[config.mk]
export PLATFORM = ihp-sg13g2
export DESIGN_NAME = ifetch_unit
export DESIGN_NICKNAME = d
export VERILOG_FILES = /design/src/rtl/ifetch_unit.sv
export SDC_FILE = /design/constraint.sdc
export NUM_CORES = 1
export LEC_CHECK = 0
export BUFFER_PORTS_ARGS = -buffer_cell sg13g2_buf_4
export CAP_MARGIN = 20
export CORE_MARGIN = 25
export CORE_UTILIZATION = 55
export DETAILED_ROUTE_END_ITERATION = 12
export PLACE_DENSITY = 0.78
export SLEW_MARGIN = 5
export SYNTH_ARGS = -nofsm -noshare
export SYNTH_HDL_FRONTEND = slang
export SYNTH_SLANG_ARGS = --single-unit
[constraint.sdc]
create_clock -name clk -period 2 [get_ports clk]
set_input_delay 0.1 -clock clk [delete_from_list [all_inputs] [get_ports clk]]
set_output_delay 0.1 -clock clk [all_outputs]
set_load 0.05 [all_outputs]
[src/rtl/ifetch_unit.sv]
// ifetch_unit: prefetching fetch stage that streams imem words into a FIFO and issues opcode pairs.
// Define IFETCH_HALT_DETECT_EN to stop fetching at the first HALT_OPCODE word.
module ifetch_unit #(
   parameter int unsigned           INST_WIDTH  = 32,
   parameter int unsigned           ADDR_WIDTH  = 16,
   parameter int unsigned           FIFO_DEPTH  = 4,
   parameter logic [INST_WIDTH-1:0] NOP_WORD    = '0,
   parameter logic [7:0]            HALT_OPCODE = 8'hFF
) (
   input  logic                  clk,
   input  logic                  reset,
   input  logic                  start,
   input  logic [ADDR_WIDTH-1:0] start_addr,
   input  logic [ADDR_WIDTH-1:0] inst_count,
   output logic                  imem_req,
   output logic [ADDR_WIDTH-1:0] imem_addr,
   input  logic                  imem_gnt,
   input  logic                  imem_rsp_vld,
   input  logic [INST_WIDTH-1:0] imem_rsp_data,
   output logic                  opcode_vld,
   output logic [INST_WIDTH-1:0] opcode0,
   output logic [INST_WIDTH-1:0] opcode1,
   input  logic                  inst_buff_full,
   output logic                  busy,
   output logic                  done
);
   localparam int unsigned PW = $clog2(FIFO_DEPTH);
   localparam int unsigned CW = PW + 1;
`ifdef IFETCH_HALT_DETECT_EN
   localparam bit HALT_EN = 1'b1;
`else
   localparam bit HALT_EN = 1'b0;
`endif

   typedef enum logic [1:0] {IDLE, FETCH, DRAIN} state_t;

   state_t                state, state_nxt;
   logic [ADDR_WIDTH-1:0] req_left, req_left_nxt, addr_nxt;
   logic [CW-1:0]         outstanding, outst_nxt;
   logic [CW-1:0]         fifo_count, count_nxt;
   logic [CW:0]           level_nxt;
   logic [PW-1:0]         rd_ptr, wr_ptr;
   logic [INST_WIDTH-1:0] mem [FIFO_DEPTH];
   logic                  halted, halted_nxt;
   logic                  req_nxt, done_nxt;
   logic                  gnt, rsp_ok, push, halt_hit;
   logic                  pair, tail, issue;

   always_comb begin
      state_nxt    = state;
      req_left_nxt = req_left;
      addr_nxt     = imem_addr;
      halted_nxt   = halted;
      done_nxt     = 1'b0;
      gnt      = imem_req && imem_gnt;
      rsp_ok   = imem_rsp_vld && (outstanding != '0);
      push     = rsp_ok && !halted;
      halt_hit = HALT_EN && push &&
                 (imem_rsp_data[INST_WIDTH-1 -: 8] == HALT_OPCODE);
      pair  = fifo_count >= CW'(2);
      tail  = (fifo_count == CW'(1)) && (req_left == '0) &&
              (outstanding == '0);
      issue = !inst_buff_full && !opcode_vld && (pair || tail);
      if (gnt) begin
         req_left_nxt = req_left - ADDR_WIDTH'(1);
         addr_nxt     = imem_addr + ADDR_WIDTH'(1);
      end
      unique case (state)
         IDLE: begin
            if (start && inst_count != '0) begin
               state_nxt    = FETCH;
               req_left_nxt = inst_count;
               addr_nxt     = start_addr;
               halted_nxt   = 1'b0;
            end else if (start) begin
               done_nxt = 1'b1;
            end
         end
         FETCH: begin
            if (gnt && req_left == ADDR_WIDTH'(1))
               state_nxt = DRAIN;
         end
         DRAIN: begin
            if (outstanding == '0 && fifo_count == '0) begin
               state_nxt = IDLE;
               done_nxt  = 1'b1;
            end
         end
         default: state_nxt = IDLE;
      endcase
      // a halt word cuts the run short; later responses are drained, not kept
      if (halt_hit) begin
         req_left_nxt = '0;
         halted_nxt   = 1'b1;
         if (state == FETCH)
            state_nxt = DRAIN;
      end
      outst_nxt = outstanding + CW'(gnt) - CW'(rsp_ok);
      count_nxt = fifo_count + CW'(push) -
                  (issue ? (pair ? CW'(2) : CW'(1)) : CW'(0));
      level_nxt = {1'b0, count_nxt} + {1'b0, outst_nxt};
      req_nxt   = (state_nxt == FETCH) && (req_left_nxt != '0) &&
                  (level_nxt < (CW+1)'(FIFO_DEPTH));
   end

   always_ff @(posedge clk) begin
      if (reset) begin
         state       <= IDLE;
         req_left    <= '0;
         outstanding <= '0;
         fifo_count  <= '0;
         rd_ptr      <= '0;
         wr_ptr      <= '0;
         halted      <= 1'b0;
         imem_req    <= 1'b0;
         imem_addr   <= '0;
         opcode_vld  <= 1'b0;
         opcode0     <= '0;
         opcode1     <= '0;
         busy        <= 1'b0;
         done        <= 1'b0;
      end else begin
         state       <= state_nxt;
         req_left    <= req_left_nxt;
         outstanding <= outst_nxt;
         fifo_count  <= count_nxt;
         halted      <= halted_nxt;
         imem_req    <= req_nxt;
         imem_addr   <= addr_nxt;
         busy        <= state_nxt != IDLE;
         done        <= done_nxt;
         opcode_vld  <= issue;
         if (push)
            wr_ptr <= wr_ptr + PW'(1);
         if (issue) begin
            opcode0 <= mem[rd_ptr];
            opcode1 <= pair ? mem[rd_ptr + PW'(1)] : NOP_WORD;
            rd_ptr  <= rd_ptr + (pair ? PW'(2) : PW'(1));
         end
      end
   end

   always_ff @(posedge clk) begin
      if (push)
         mem[wr_ptr] <= imem_rsp_data;
   end
endmodule

### Yosys cells after proc, flatten, opt, wreduce, memory -nomap -nowiden

Memories as Yosys holds them, arrays and structs flattened. A register that Yosys moved wholly into a read port is not among the register bits.
Cells that the tools add are included.

* $add $sub $neg: 10
* order comparisons: 2
* equal/unequal tests: 5
* muxes and demuxes: 20
* reduce and logical (&&, ||, !) cells: 22

Operators with widths (count)
* 16-bit 2-to-1 mux: 6
* 32-bit 2-to-1 mux: 1
* 16-bit nonzero test: 2
* 16-bit by 1-bit adder with 16-bit output, second input constant: 1
* 16-bit by 1-bit == test with 1-bit output, second input constant: 1
* 16-bit logical NOT: 1
* 16-bit by 1-bit subtractor with 16-bit output, second input constant: 1
* 2-bit 2-to-1 mux: 6
* 1-bit logical AND: 11
* 3-bit by 1-bit adder with 3-bit output: 2
* 3-bit logical NOT: 2
* 2-bit case mux with 3 select lines: 1
* 1-bit 2-to-1 mux: 5
* 2-bit by 1-bit adder with 2-bit output, second input constant: 2
* 3-bit by 3-bit adder with 4-bit output: 1
* 2-bit by 1-bit == test with 1-bit output, second input constant: 2
* 4-bit by 3-bit < comparator with 1-bit output, second input constant: 1
* 3-bit by 1-bit == test with 1-bit output, second input constant: 1
* 3-bit by 2-bit greater-or-equal comparator with 1-bit output, second input constant: 1
* 3-bit nonzero test: 1
* 3-bit by 1-bit subtractor with 3-bit output: 1
* 3-bit by 2-bit subtractor with 3-bit output: 1
* 2-bit adder: 1
* 2-bit == test, second input constant: 1
* other kinds (5): 6

* flip-flop bits (word level): 80
* bits in writable memories: 128
* input bits: 70
* output and inout bits: 84
* memories: 1

Memories
* mem: depth 4, width 32, rd ports 2, clocked after Yosys merged registers in 1, write ports 1, RTL line 43 `logic [INST_WIDTH-1:0] mem [FIFO_DEPTH];`

### Logic depth before layout (Yosys ltp)

Gate-level depths: netlist of the first run.

* depth after elaboration: 10
* depth in mapped cells: 11
* depth with buffers taken out: 7

### Worst setup path before layout of the first run

OpenSTA, ideal clock, no wires.

* path type: reg-to-reg
* start point: register imem_addr[0]
* end point: register imem_addr[15]
* setup time: 0.123 ns
* arrival: 1.431 ns
* required time: 1.877 ns
* setup slack: 0.446 ns
* stages on the path, launching flop included: 9
* buffers on the path: 1
* period minus slack after synthesis: 1.554 ns
* cell sequence: dfrbpq_1 and4_1 buf_4 nand4_1 nor3_2 nand3_1 or2_1 a21oi_2 a21oi_2

* cells in the longest elaborated chain, start to end: 4

Ends and longest elaborated chain
* from (decl): RTL line 16 `output logic [ADDR_WIDTH-1:0] imem_addr,`
* from (signal assigned): RTL line 129 `imem_addr <= addr_nxt;`
* 16-bit by 1-bit adder with 16-bit output (*): RTL line 66 `addr_nxt = imem_addr + ADDR_WIDTH'(1);`
* 16-bit 2-to-1 mux (*): RTL line 64 `if (gnt) begin`
* 16-bit 2-to-1 mux: RTL line 70 `if (start && inst_count != '0) begin`
* 16-bit 2-to-1 mux (*): RTL line 68 `unique case (state)`

Mark *: on every way between the ends. The rest lies on a longest branch, timed or not.
A chain may end at the register's enable or synchronous reset.

### Worst setup path in the final report of the first run

* start point: input port inst_count[4]
* end point: register imem_addr[1]

* cells in the longest elaborated chain, start to end: 4

Ends and longest elaborated chain
* from (decl): RTL line 14 `input logic [ADDR_WIDTH-1:0] inst_count,`
* 16-bit nonzero test: RTL line 70
* 1-bit logical AND: RTL line 70
* 16-bit 2-to-1 mux: RTL line 70
* 16-bit 2-to-1 mux: RTL line 68

No other way between the ends.

==> out/qor.txt, run 1 <==
Cell chain of the critical path: dlygate4sd3_1, buf_4, nor4_2, nand4_1, nand3_1, buf_2, buf_2, buf_1, nor2_1, nor3_1, dlygate4sd3_1
Critical Path AT: 2130 ps
Cell variety after synth: 35
Pwr/cell area: 470 mW/mm^2
Fmax: 0.510 GHz
Via count: 8,700
CP max-delay cell: dlygate4sd3_1
Critical-path maximum fanout: 8
Pins over their fanout limit: 0
Post-synth top flop: dfrbpq_1
# IOs: 154
Final setup fails: 0
Yosys warns: 1
RD Place Congestion: 0.562
First-pass GRT wire length: 64.5 mm
Die height: 249 um
Final worst path period share: 97.9%
Sw Ratio: 17.0%
N_diodes: 0
Worst setup SP type: input port
Initial Util: 55.8%
Die area: 0.0619 sq mm
Worst clock skew: 8.44 ps
Syn-to-layout area delta: 29.2%
Lkg Pwr: 894 nW
Metal4 Wirelength: 803 um
Crit-path max cell delay: 410 ps
Critical setup path kind: in2reg
Final max-slew violation count: 0
Worst-Skew Late Latency: 290 ps
Vias/cell: 5.85
Cell Rows: 52
Internal: 0.0109 W
DRT iter0 DRCs: 441
Design area: 0.0281 sq mm
Max transition margin: 85.1%
Psw: 0.00225 W
Core area: 0.0390 sq mm
Fin Setup TNS: 0 ps
Final hold slack: 21.9 ps
Worst path required time: 2170 ps
Initial antenna violation count: 0
Status: finished, final reports clean
Mapped cell area: 0.0217 sq mm
Fill count: 1,644
Placed cell count: 1,399
Logic pwr share: 11.1%
Port bufs: 153
CTS Sinks: 240
Register bit total from synthesis: 240
Synthesized area per cell: 21.8 sq um
Num CTS Buffers: 39
Final wirelength: 42.6 mm
First-pass DRT Iterations: 5
GRT Total Usage: 8.88%
Final Hold Viols: 0
CTS tree: done
Routed Antenna Nets: 0
Tmin final: 1960 ps
Largest net degree at the start of global routing: 9
Reg power frac: 58.4%
Post-DR wirelength/cell: 28.6 um
TAP cells: 0
DRC violations left: 0
Crit path capture type: flop
Remaining Overflow, GRT: 0
Worst-Margin Slew: 374 ps
Worst vdd ir: 16.7 mV
CTS Buffer Depth: 3
Detailed Place HPWL: 33.2 mm
Post-place instance area: 0.0257 sq mm
Layout net count: 1,557
Metal3 Wirelength: 19.1 mm
Post-synthesis sequential area ratio: 54.1%
Buf/Inv on CP: 6
Finished Layout Cells: 1,487
Finished Core Util: 72.1%
Worst Hold Class: in2reg
Die X: 249 um
Wire length on Metal2: 22.6 mm
Root Buffer: buf_8
Layout cell share with drive strength beyond 1: 15.4%
Synth Instances: 997
Reg clk slew, reported paths: 30 ps
H-Tree Level Count: 3
Kind of cell adding the most delay to the critical path: buffers and inverters
Max_cap viols: 0
Clock share of power: 30.5%
Vias in the first global route: 9,033
## synthesized netlist by cell type, types with 11 or more instances
cell type  count  share of area [%]
a21oi_1       78                3.3
and2_1        11               0.46
buf_1         48                1.6
buf_2         27                1.1
dfrbpq_1     240                 54
inv_1         14               0.35
mux2_1       129                 11
mux4_1        64                 11
nand2_1      111                3.7
nand3_1       47                2.0
nor2_1        48                1.6
nor3_1        38                1.6
o21ai_1       20               0.83
xnor2_1       19                1.3
## worst register-to-register path, delay by kind of cell, from the launching register on
family | cells | stage delay [ps]
DFF | 1 | 210
AOI/OAI and AO/OA | 1 | 110
buffers and inverters | 1 | 220
and+or+nand+nor | 5 | 1090
## final timing paths
| path | start | end | slack [ps] | cells past startpoint |
|---|---|---|---|---|
| hold reg to reg | state[0] | done | 290 | 1 |
| hold / removal | inst_count[1] | req_left[1] | 20 | 3 |
| setup reg to reg | req_left[1] | opcode0[28] | 240 | 7 |
| setup / recovery | inst_count[4] | imem_addr[1] | 40 | 11 |
## placed cells by master, fill, tap and decap left out, types with 10 or more instances in the layout
master	count
dlygate4sd3_1	42
buf_2	18
nor2_1	48
xnor2_1	19
inv_1	14
dfrbpq_1	240
and2_1	11
a21oi_1	78
o21ai_1	20
buf_1	77
mux4_1	64
buf_8	11
tiehi	240
nand2b_1	10
buf_4	158
and3_1	10
buf_16	32
nor3_1	38
mux2_1	129
nand3_1	47
nand2_1	111
## power by group through the flow
stage	clock network, W	logic (W)	registers (W)
2_1_floorplan	0	0.00104	0.00768
3_3_place_gp	0	0.00137	0.00772
3_5_place_dp	0	0.00139	0.00775
4_1_cts	0.00407	0.00144	0.00770
5_1_grt	0.00424	0.00157	0.00776
6_report	0.00403	0.00146	0.00770
## final cells by class
cell class | count | area [sq um] | area share [%]
Clock buffer | 41 | 1660 | 5.93
Timing Repair Buffer | 297 | 3750 | 13.3
Sequential cell | 240 | 11800 | 41.9
Tie cell | 240 | 1740 | 6.20
Inverter | 14 | 76.2 | 0.271
Multi-Input combinational cell | 655 | 9090 | 32.4
## stage by stage
step | power, W | setup slack [ps]
2_1_floorplan | 0.00872 | 446
3_3_place_gp | 0.00909 | 380
3_5_place_dp | 0.00914 | 297
4_1_cts | 0.0132 | 30.6
5_1_grt | 0.0136 | -13.4
6_report | 0.0132 | 41.1
## cells by family (layout without fill, tap and decap cells)
logic type / after synthesis / count (layout) / share of synthesized area, %
AO/OA/AOI/OAI: 109 / 109 / 4.77
XOR/XNOR: 26 / 26 / 1.74
buffers and inverters: 101 / 352 / 4.05
flip-flops: 240 / 240 / 54.1
multiplexers: 193 / 193 / 22.0
other: 1 / 240 / 0.0334
AND/OR/NAND/NOR: 327 / 327 / 13.3
## flip-flops by register name, indices dropped and copies added (netlist names), 2 cells and up
signal and cells:
outstanding 3, opcode0 32, mem 128, wr_ptr 2, rd_ptr 2, state 2, imem_addr 16, opcode1 32
req_left 16, fifo_count 3
## what timing repair did
action / 4_1_cts / 5_1_grt
gates resized for setup: 0 / 1
setup buffers: 0 / 5
setup endpoints to repair: 0 / 1
hold endpoints to repair: 68 / 23
hold buffers: 31 / 11
## per-layer routing
layer	track usage [%]	share of wire, %	up-vias
Metal5	0	0.040	-
Metal4	0.126	1.9	3
Metal3	14.4	45	139
Metal2	21.8	53	3979
Metal1	-	-	4579
(Power assumes the default switching activity.)
==> run 2: changes to the inputs <==
--- a/config.mk
+++ b/config.mk
@@ -5,6 +5,7 @@
 export SDC_FILE = /design/constraint.sdc
 export NUM_CORES = 1
 export LEC_CHECK = 0
+export ABC_AREA = 1
 export BUFFER_PORTS_ARGS = -buffer_cell sg13g2_buf_4
 export CAP_MARGIN = 20
 export CORE_MARGIN = 25
==> run 2 against run 1 <==
  * Die area down 2.5%
  * First-iteration DRC count is 82% higher
  * Non-clock buffer count increased by 9
  * Clock skew up 0.76 ps
  * Combinational power grew 140%
  * Largest cell class unchanged
  * Highest routed layer is now Metal4
==> out/qor.txt, run 2 <==
Final worst path period share: 87.4%
Vias in the first global route: 10,500
Die height: 246 um
Design area: 0.0272 sq mm
Root Buffer: buf_8
Final setup fails: 0
RD Place Congestion: 0.521
Worst Hold Class: in2reg
Post-place instance area: 0.0254 sq mm
Worst path required time: 2170 ps
Die X: 246 um
Worst-Skew Late Latency: 290 ps
Top-area cell type share of the netlist area: 55.8%
Routed Antenna Nets: 0
Worst r2r src: imem_req
# IOs: 154
Psw: 0.00416 W
First-pass GRT wire length: 71.5 mm
Critical Path AT: 1920 ps
Detailed Place HPWL: 36.5 mm
Vias/cell: 5.82
Max_cap viols: 0
Remaining Overflow, GRT: 0
Final Hold Viols: 0
Cell taking the most area after synthesis: dfrbpq_1
Lkg Pwr: 822 nW
Post-synth top flop: dfrbpq_1
Cell Rows: 51
Register bit total from synthesis: 240
Pwr/cell area: 609 mW/mm^2
Post-synthesis sequential area ratio: 55.8%
CTS Buffer Depth: 3
Sequential cell area: 0.0118 sq mm
Core area: 0.0376 sq mm
Cell variety after synth: 30
CP Capture Point: imem_addr[15]
CP most frequent cell: nor3_2
Max transition margin: 82.4%
Synth area leaders: dfrbpq_1 (56%), nand2_1 (11%), o21ai_1 (8.6%)
Most common cell after layout, fill and taps aside: nand2_1
Reg clk slew, reported paths: 30 ps
CP max-delay cell: dfrbpq_1
CTS Sinks: 240
Yosys warns: 1
Top Registers: mem (128), opcode0 (32), opcode1 (32)
Syn-to-layout area delta: 29.1%
Status: finished, final reports clean
Count leader, synth: nand2_1
DRC violations left: 0
Most common library cells after synthesis: nand2_1 (329), dfrbpq_1 (240), o21ai_1 (200), a21oi_1 (130), buf_1 (91)
Final wirelength: 46.1 mm
Clock share of power: 24.4%
Biggest register: mem
Fill count: 1,720
Final max-slew violation count: 0
Worst setup SP type: flop
Final hold slack: 27.6 ps
Critical setup path kind: reg2reg
Sw Ratio: 25.1%
H-Tree Level Count: 3
Initial Util: 56.1%
Initial antenna violation count: 0
Commonest cells after routing, fill and taps aside: nand2_1 (329), dfrbpq_1 (240), tiehi (240)
N_diodes: 0
R2R Setup Slk: 250 ps
Hold depth: 3
DRT iter0 DRCs: 803
Area of the multi-input gates: 0.00824 sq mm
RR Endpoint: imem_addr[15]
Critical-path maximum fanout: 5
TAP cells: 0
R2R cell count: 12
Tmin final: 1750 ps
Cell chain of the critical path: nand2_2, nor3_2, nand4_1, buf_2, nor3_2, nand4_1, nor3_2, nand3_1, nor2_2, nand2b_1, nor2b_1, nor2b_2
Worst clock skew: 9.20 ps
Crit-path max cell delay: 200 ps
Via count: 10,600
Synthesized area per cell: 15.8 sq um
Post-DR wirelength/cell: 25.2 um
Port bufs: 153
Fin Setup TNS: 0 ps
Crit path capture type: flop
GRT Total Usage: 9.84%
Critical Path Start: imem_req
Logic pwr share: 20.8%
Fmax: 0.572 GHz
Mapped cell area: 0.0211 sq mm
Pins over their fanout limit: 0
Worst vdd ir: 9.43 mV
Largest net degree at the start of global routing: 9
Internal: 0.0124 W
Max FFs per register: 128
Num CTS Buffers: 39
Die area: 0.0604 sq mm
Layout cell share with drive strength beyond 1: 11.7%
First-pass DRT Iterations: 5
RSZ-0062 raised after global routing: no
Synth Instances: 1,337
Layout net count: 1,899
Reg power frac: 54.8%
Worst-Margin Slew: 441 ps
CTS tree: done
run 2: metrics by stage:
stage,util (%),setup slack (ps),total power [W],instances
after floorplan,-,263,0.0112,1576
after global placement,67.6,311,0.0124,1779
after detailed placement,67.6,191,0.0125,1779
after CTS,72.2,161,0.0166,1824
after global routing,72.4,62.8,0.0172,1829
final,72.4,251,0.0166,1829
run 2: logic make-up after synthesis:
| family | Yosys count | share of synthesized area [%] |
|---|---|---|
| AOI/OAI and AO/OA | 373 | 17.0 |
| buffers and inverters | 163 | 5.06 |
| and+or+nand+nor | 538 | 20.5 |
| xor gates and xnor gates | 21 | 1.45 |
| DFF | 240 | 55.8 |
| other | 1 | 0.0345 |
| muxes | 1 | 0.0862 |
run 2: power groups by stage:
stage | registers (W) | clock network [W] | logic, W
after floorplan | 0.00937 | 0 | 0.00182
after global placement | 0.00908 | 0 | 0.00330
after detailed placement | 0.00912 | 0 | 0.00341
after CTS | 0.00908 | 0.00406 | 0.00344
after global routing | 0.00919 | 0.00424 | 0.00380
final | 0.00908 | 0.00404 | 0.00344
run 2: worst min path at each step:
stage	from	to	slack [ps]
final	start_addr[14]	imem_addr[14]	30
after global routing	start_addr[8]	imem_addr[8]	1
after CTS	start_addr[11]	imem_addr[11]	0.5
after detailed placement	mem[1][21]	mem[1][21]	280
after global placement	mem[1][16]	mem[1][16]	280
after floorplan	start_addr[1]	imem_addr[1]	210
run 2: worst max-delay path, delay by kind of cell (launching register included):
family        cells  cell delay [ps]
simple gates     11             1290
flops             1              200
buf+inv           1              110
run 2: timing repair:
item                                   4_1_cts  5_1_grt
hold buffers                                 4        2
setup endpoints to repair                    0        6
setup buffers                                0        3
gates resized for setup                      0        2
endpoints found under the hold margin        4        2
run 2: cell type report:
type / instances / share of cell area (%)
Multi-Input combinational cell: 933 / 30.3
Timing Repair Buffer: 306 / 12.6
Clock buffer: 41 / 6.12
Sequential cell: 240 / 43.2
Tie cell: 240 / 6.40
Inverter: 69 / 1.39
run 2: routing by layer:
metal	routed length (um)	GRT usage [%]
Metal5	0	0
Metal4	2010	0.0777
Metal2	24000	25.1
Metal3	20100	15.2
==> run 3: changes to the inputs <==
--- a/config.mk
+++ b/config.mk
@@ -11,7 +11,7 @@
 export CORE_MARGIN = 25
 export CORE_UTILIZATION = 55
 export DETAILED_ROUTE_END_ITERATION = 12
-export PLACE_DENSITY = 0.78
+export PLACE_DENSITY = 0.82
 export SLEW_MARGIN = 5
 export SYNTH_ARGS = -nofsm -noshare
 export SYNTH_HDL_FRONTEND = slang
==> run 3 against run 2 <==
  * Cell area down 0.11%
  * First-iteration DRC count is 23% lower
  * Sequential share of layout area about the same
  * Critical path type unchanged
  * Total power increased by 0.31%
  * Highest routed layer is now Metal5
  * Worst setup slack got worse by 43 ps
  * Combinational power grew 2%
==> out/qor.txt, run 3 (synthesis results as in run 2) <==
Status: finished, final reports clean
Vias in the first global route: 10,700
Die height: 246 um
Worst setup margin: 208 ps
DRT iter0 DRCs: 621
Fin Setup TNS: 0 ps
Final setup fails: 0
Hold path startpoint: start_addr[12]
Critical-path maximum fanout: 8
Num CTS Buffers: 39
RSZ-0062 raised after global routing: no
Cell Rows: 51
Worst r2r src: req_left[9]
# IOs: 154
Final wirelength: 45.7 mm
RD Place Congestion: 0.539
Post-DR wirelength/cell: 25.2 um
Pins over their fanout limit: 0
Finished Layout Cells: 1,817
Commonest cells after routing, fill and taps aside: nand2_1 (329), dfrbpq_1 (240), tiehi (240)
Crit path capture type: flop
Worst vdd ir: 39.3 mV
Port bufs: 153
CTS tree: done
Critical Path Start: req_left[9]
Routed Antenna Nets: 0
Detailed Place HPWL: 35.8 mm
CP most frequent cell: nor2_1
Most common cell after layout, fill and taps aside: nand2_1
Vias/cell: 5.79
Final Hold Viols: 0
Via count: 10,500
Layout net count: 1,887
Fmax: 0.558 GHz
TAP cells: 0
Placed cell count: 1,770
Design Power: 0.0166 W
Largest net degree at the start of global routing: 9
Dpl ws: 222 ps
Remaining Overflow, GRT: 0
Final worst path period share: 89.6%
Critical setup path kind: reg2reg
First-pass GRT wire length: 71.4 mm
Worst-Skew Late Latency: 290 ps
Worst clock skew: 5.46 ps
Cell chain of the critical path: nor2_1, nand2_1, nor3_1, nand3_1, nor2_1, nor2_1, inv_1, buf_2, buf_2, buf_1, o21ai_1, a21oi_1
CP max-delay cell: dfrbpq_1
Worst-Margin Slew: 411 ps
Worst path required time: 2160 ps
Crit-path max cell delay: 180 ps
Root Buffer: buf_8
Initial Util: 56.1%
Layout cell share with drive strength beyond 1: 11.8%
GRT Total Usage: 9.82%
Critical Path AT: 1950 ps
CTS Buffer Depth: 3
Tmin final: 1790 ps
Kind of cell adding the most delay to the critical path: simple AND/OR/NAND/NOR gates
Die X: 246 um
Pwr/cell area: 611 mW/mm^2
Worst Hold Class: in2reg
Core area: 0.0376 sq mm
Initial antenna violation count: 0
N_diodes: 0
Reg clk slew, reported paths: 30 ps
H-Tree Level Count: 3
Top Registers: mem (128), opcode0 (32), opcode1 (32)
Buf/Inv on CP: 4
Die area: 0.0604 sq mm
Lkg Pwr: 832 nW
Max_cap viols: 0
Final max-slew violation count: 0
CTS Sinks: 240
Finished Core Util: 72.3%
Max FFs per register: 128
Max transition margin: 83.6%
Biggest register: mem
Worst setup SP type: flop
Syn-to-layout area delta: 29.0%
DRC violations left: 0
First-pass DRT Iterations: 5
[run 3: cell count changes in the layout (fill, tap and decap cells not counted), sizes merged]
cell / delta
buf: -11
dlygate4sd3: -1
[run 3: per-layer routing]
layer,part of all wire [%],wire length [um],global-route usage [%]
Metal2,53,24100,24.4
Metal3,44,20100,15.7
Metal4,3.3,1510,0.113
Metal5,0.083,38,0
[run 3: timing repair]
item / CTS / global route
endpoints found under the hold margin: 5 / 0
gates resized for setup: 0 / 1
setup buffers: 0 / 1
endpoints found under the setup margin: 0 / 2
hold buffers: 5 / 0
[run 3: power by group]
group          internal [W]  switching (W)
clock               0.00265        0.00137
sequential          0.00843       0.000649
combinational       0.00136        0.00214
total                0.0124        0.00416
[run 3: layout make-up]
| type | count | area, sq um |
|---|---|---|
| Clock buffer | 41 | 1660 |
| Fill cell | 1688 | 10400 |
| Inverter | 69 | 377 |
| Multi-Input combinational cell | 933 | 8230 |
| Sequential cell | 240 | 11800 |
| Tie cell | 240 | 1740 |
| Timing Repair Buffer | 294 | 3390 |
[run 3: stage by stage]
step / hold slack (ps) / area [sq um]
after detailed placement: 282 / 25400
final: 24.7 / 27200
after global placement: 280 / 25400
after CTS: 0.202 / 27200
after floorplan: 214 / 22800
after global routing: 6.48 / 27200
[run 3: path summary, 6_finish.rpt]
path | end | slack (ps) | cells after the start
setup reg to reg | opcode0[9] | 210 | 12
hold / removal | imem_addr[12] | 20 | 3
setup / recovery | opcode0[9] | 210 | 12
hold reg to reg | mem[1][1] | 290 | 2
[run 3: worst reg2reg max path, delay by kind of cell (launching register included)]
kind            cells  stage delay (ps)
simple gates        6              740
compound gates      2              160
buf+inv             4              580
flops               1              180
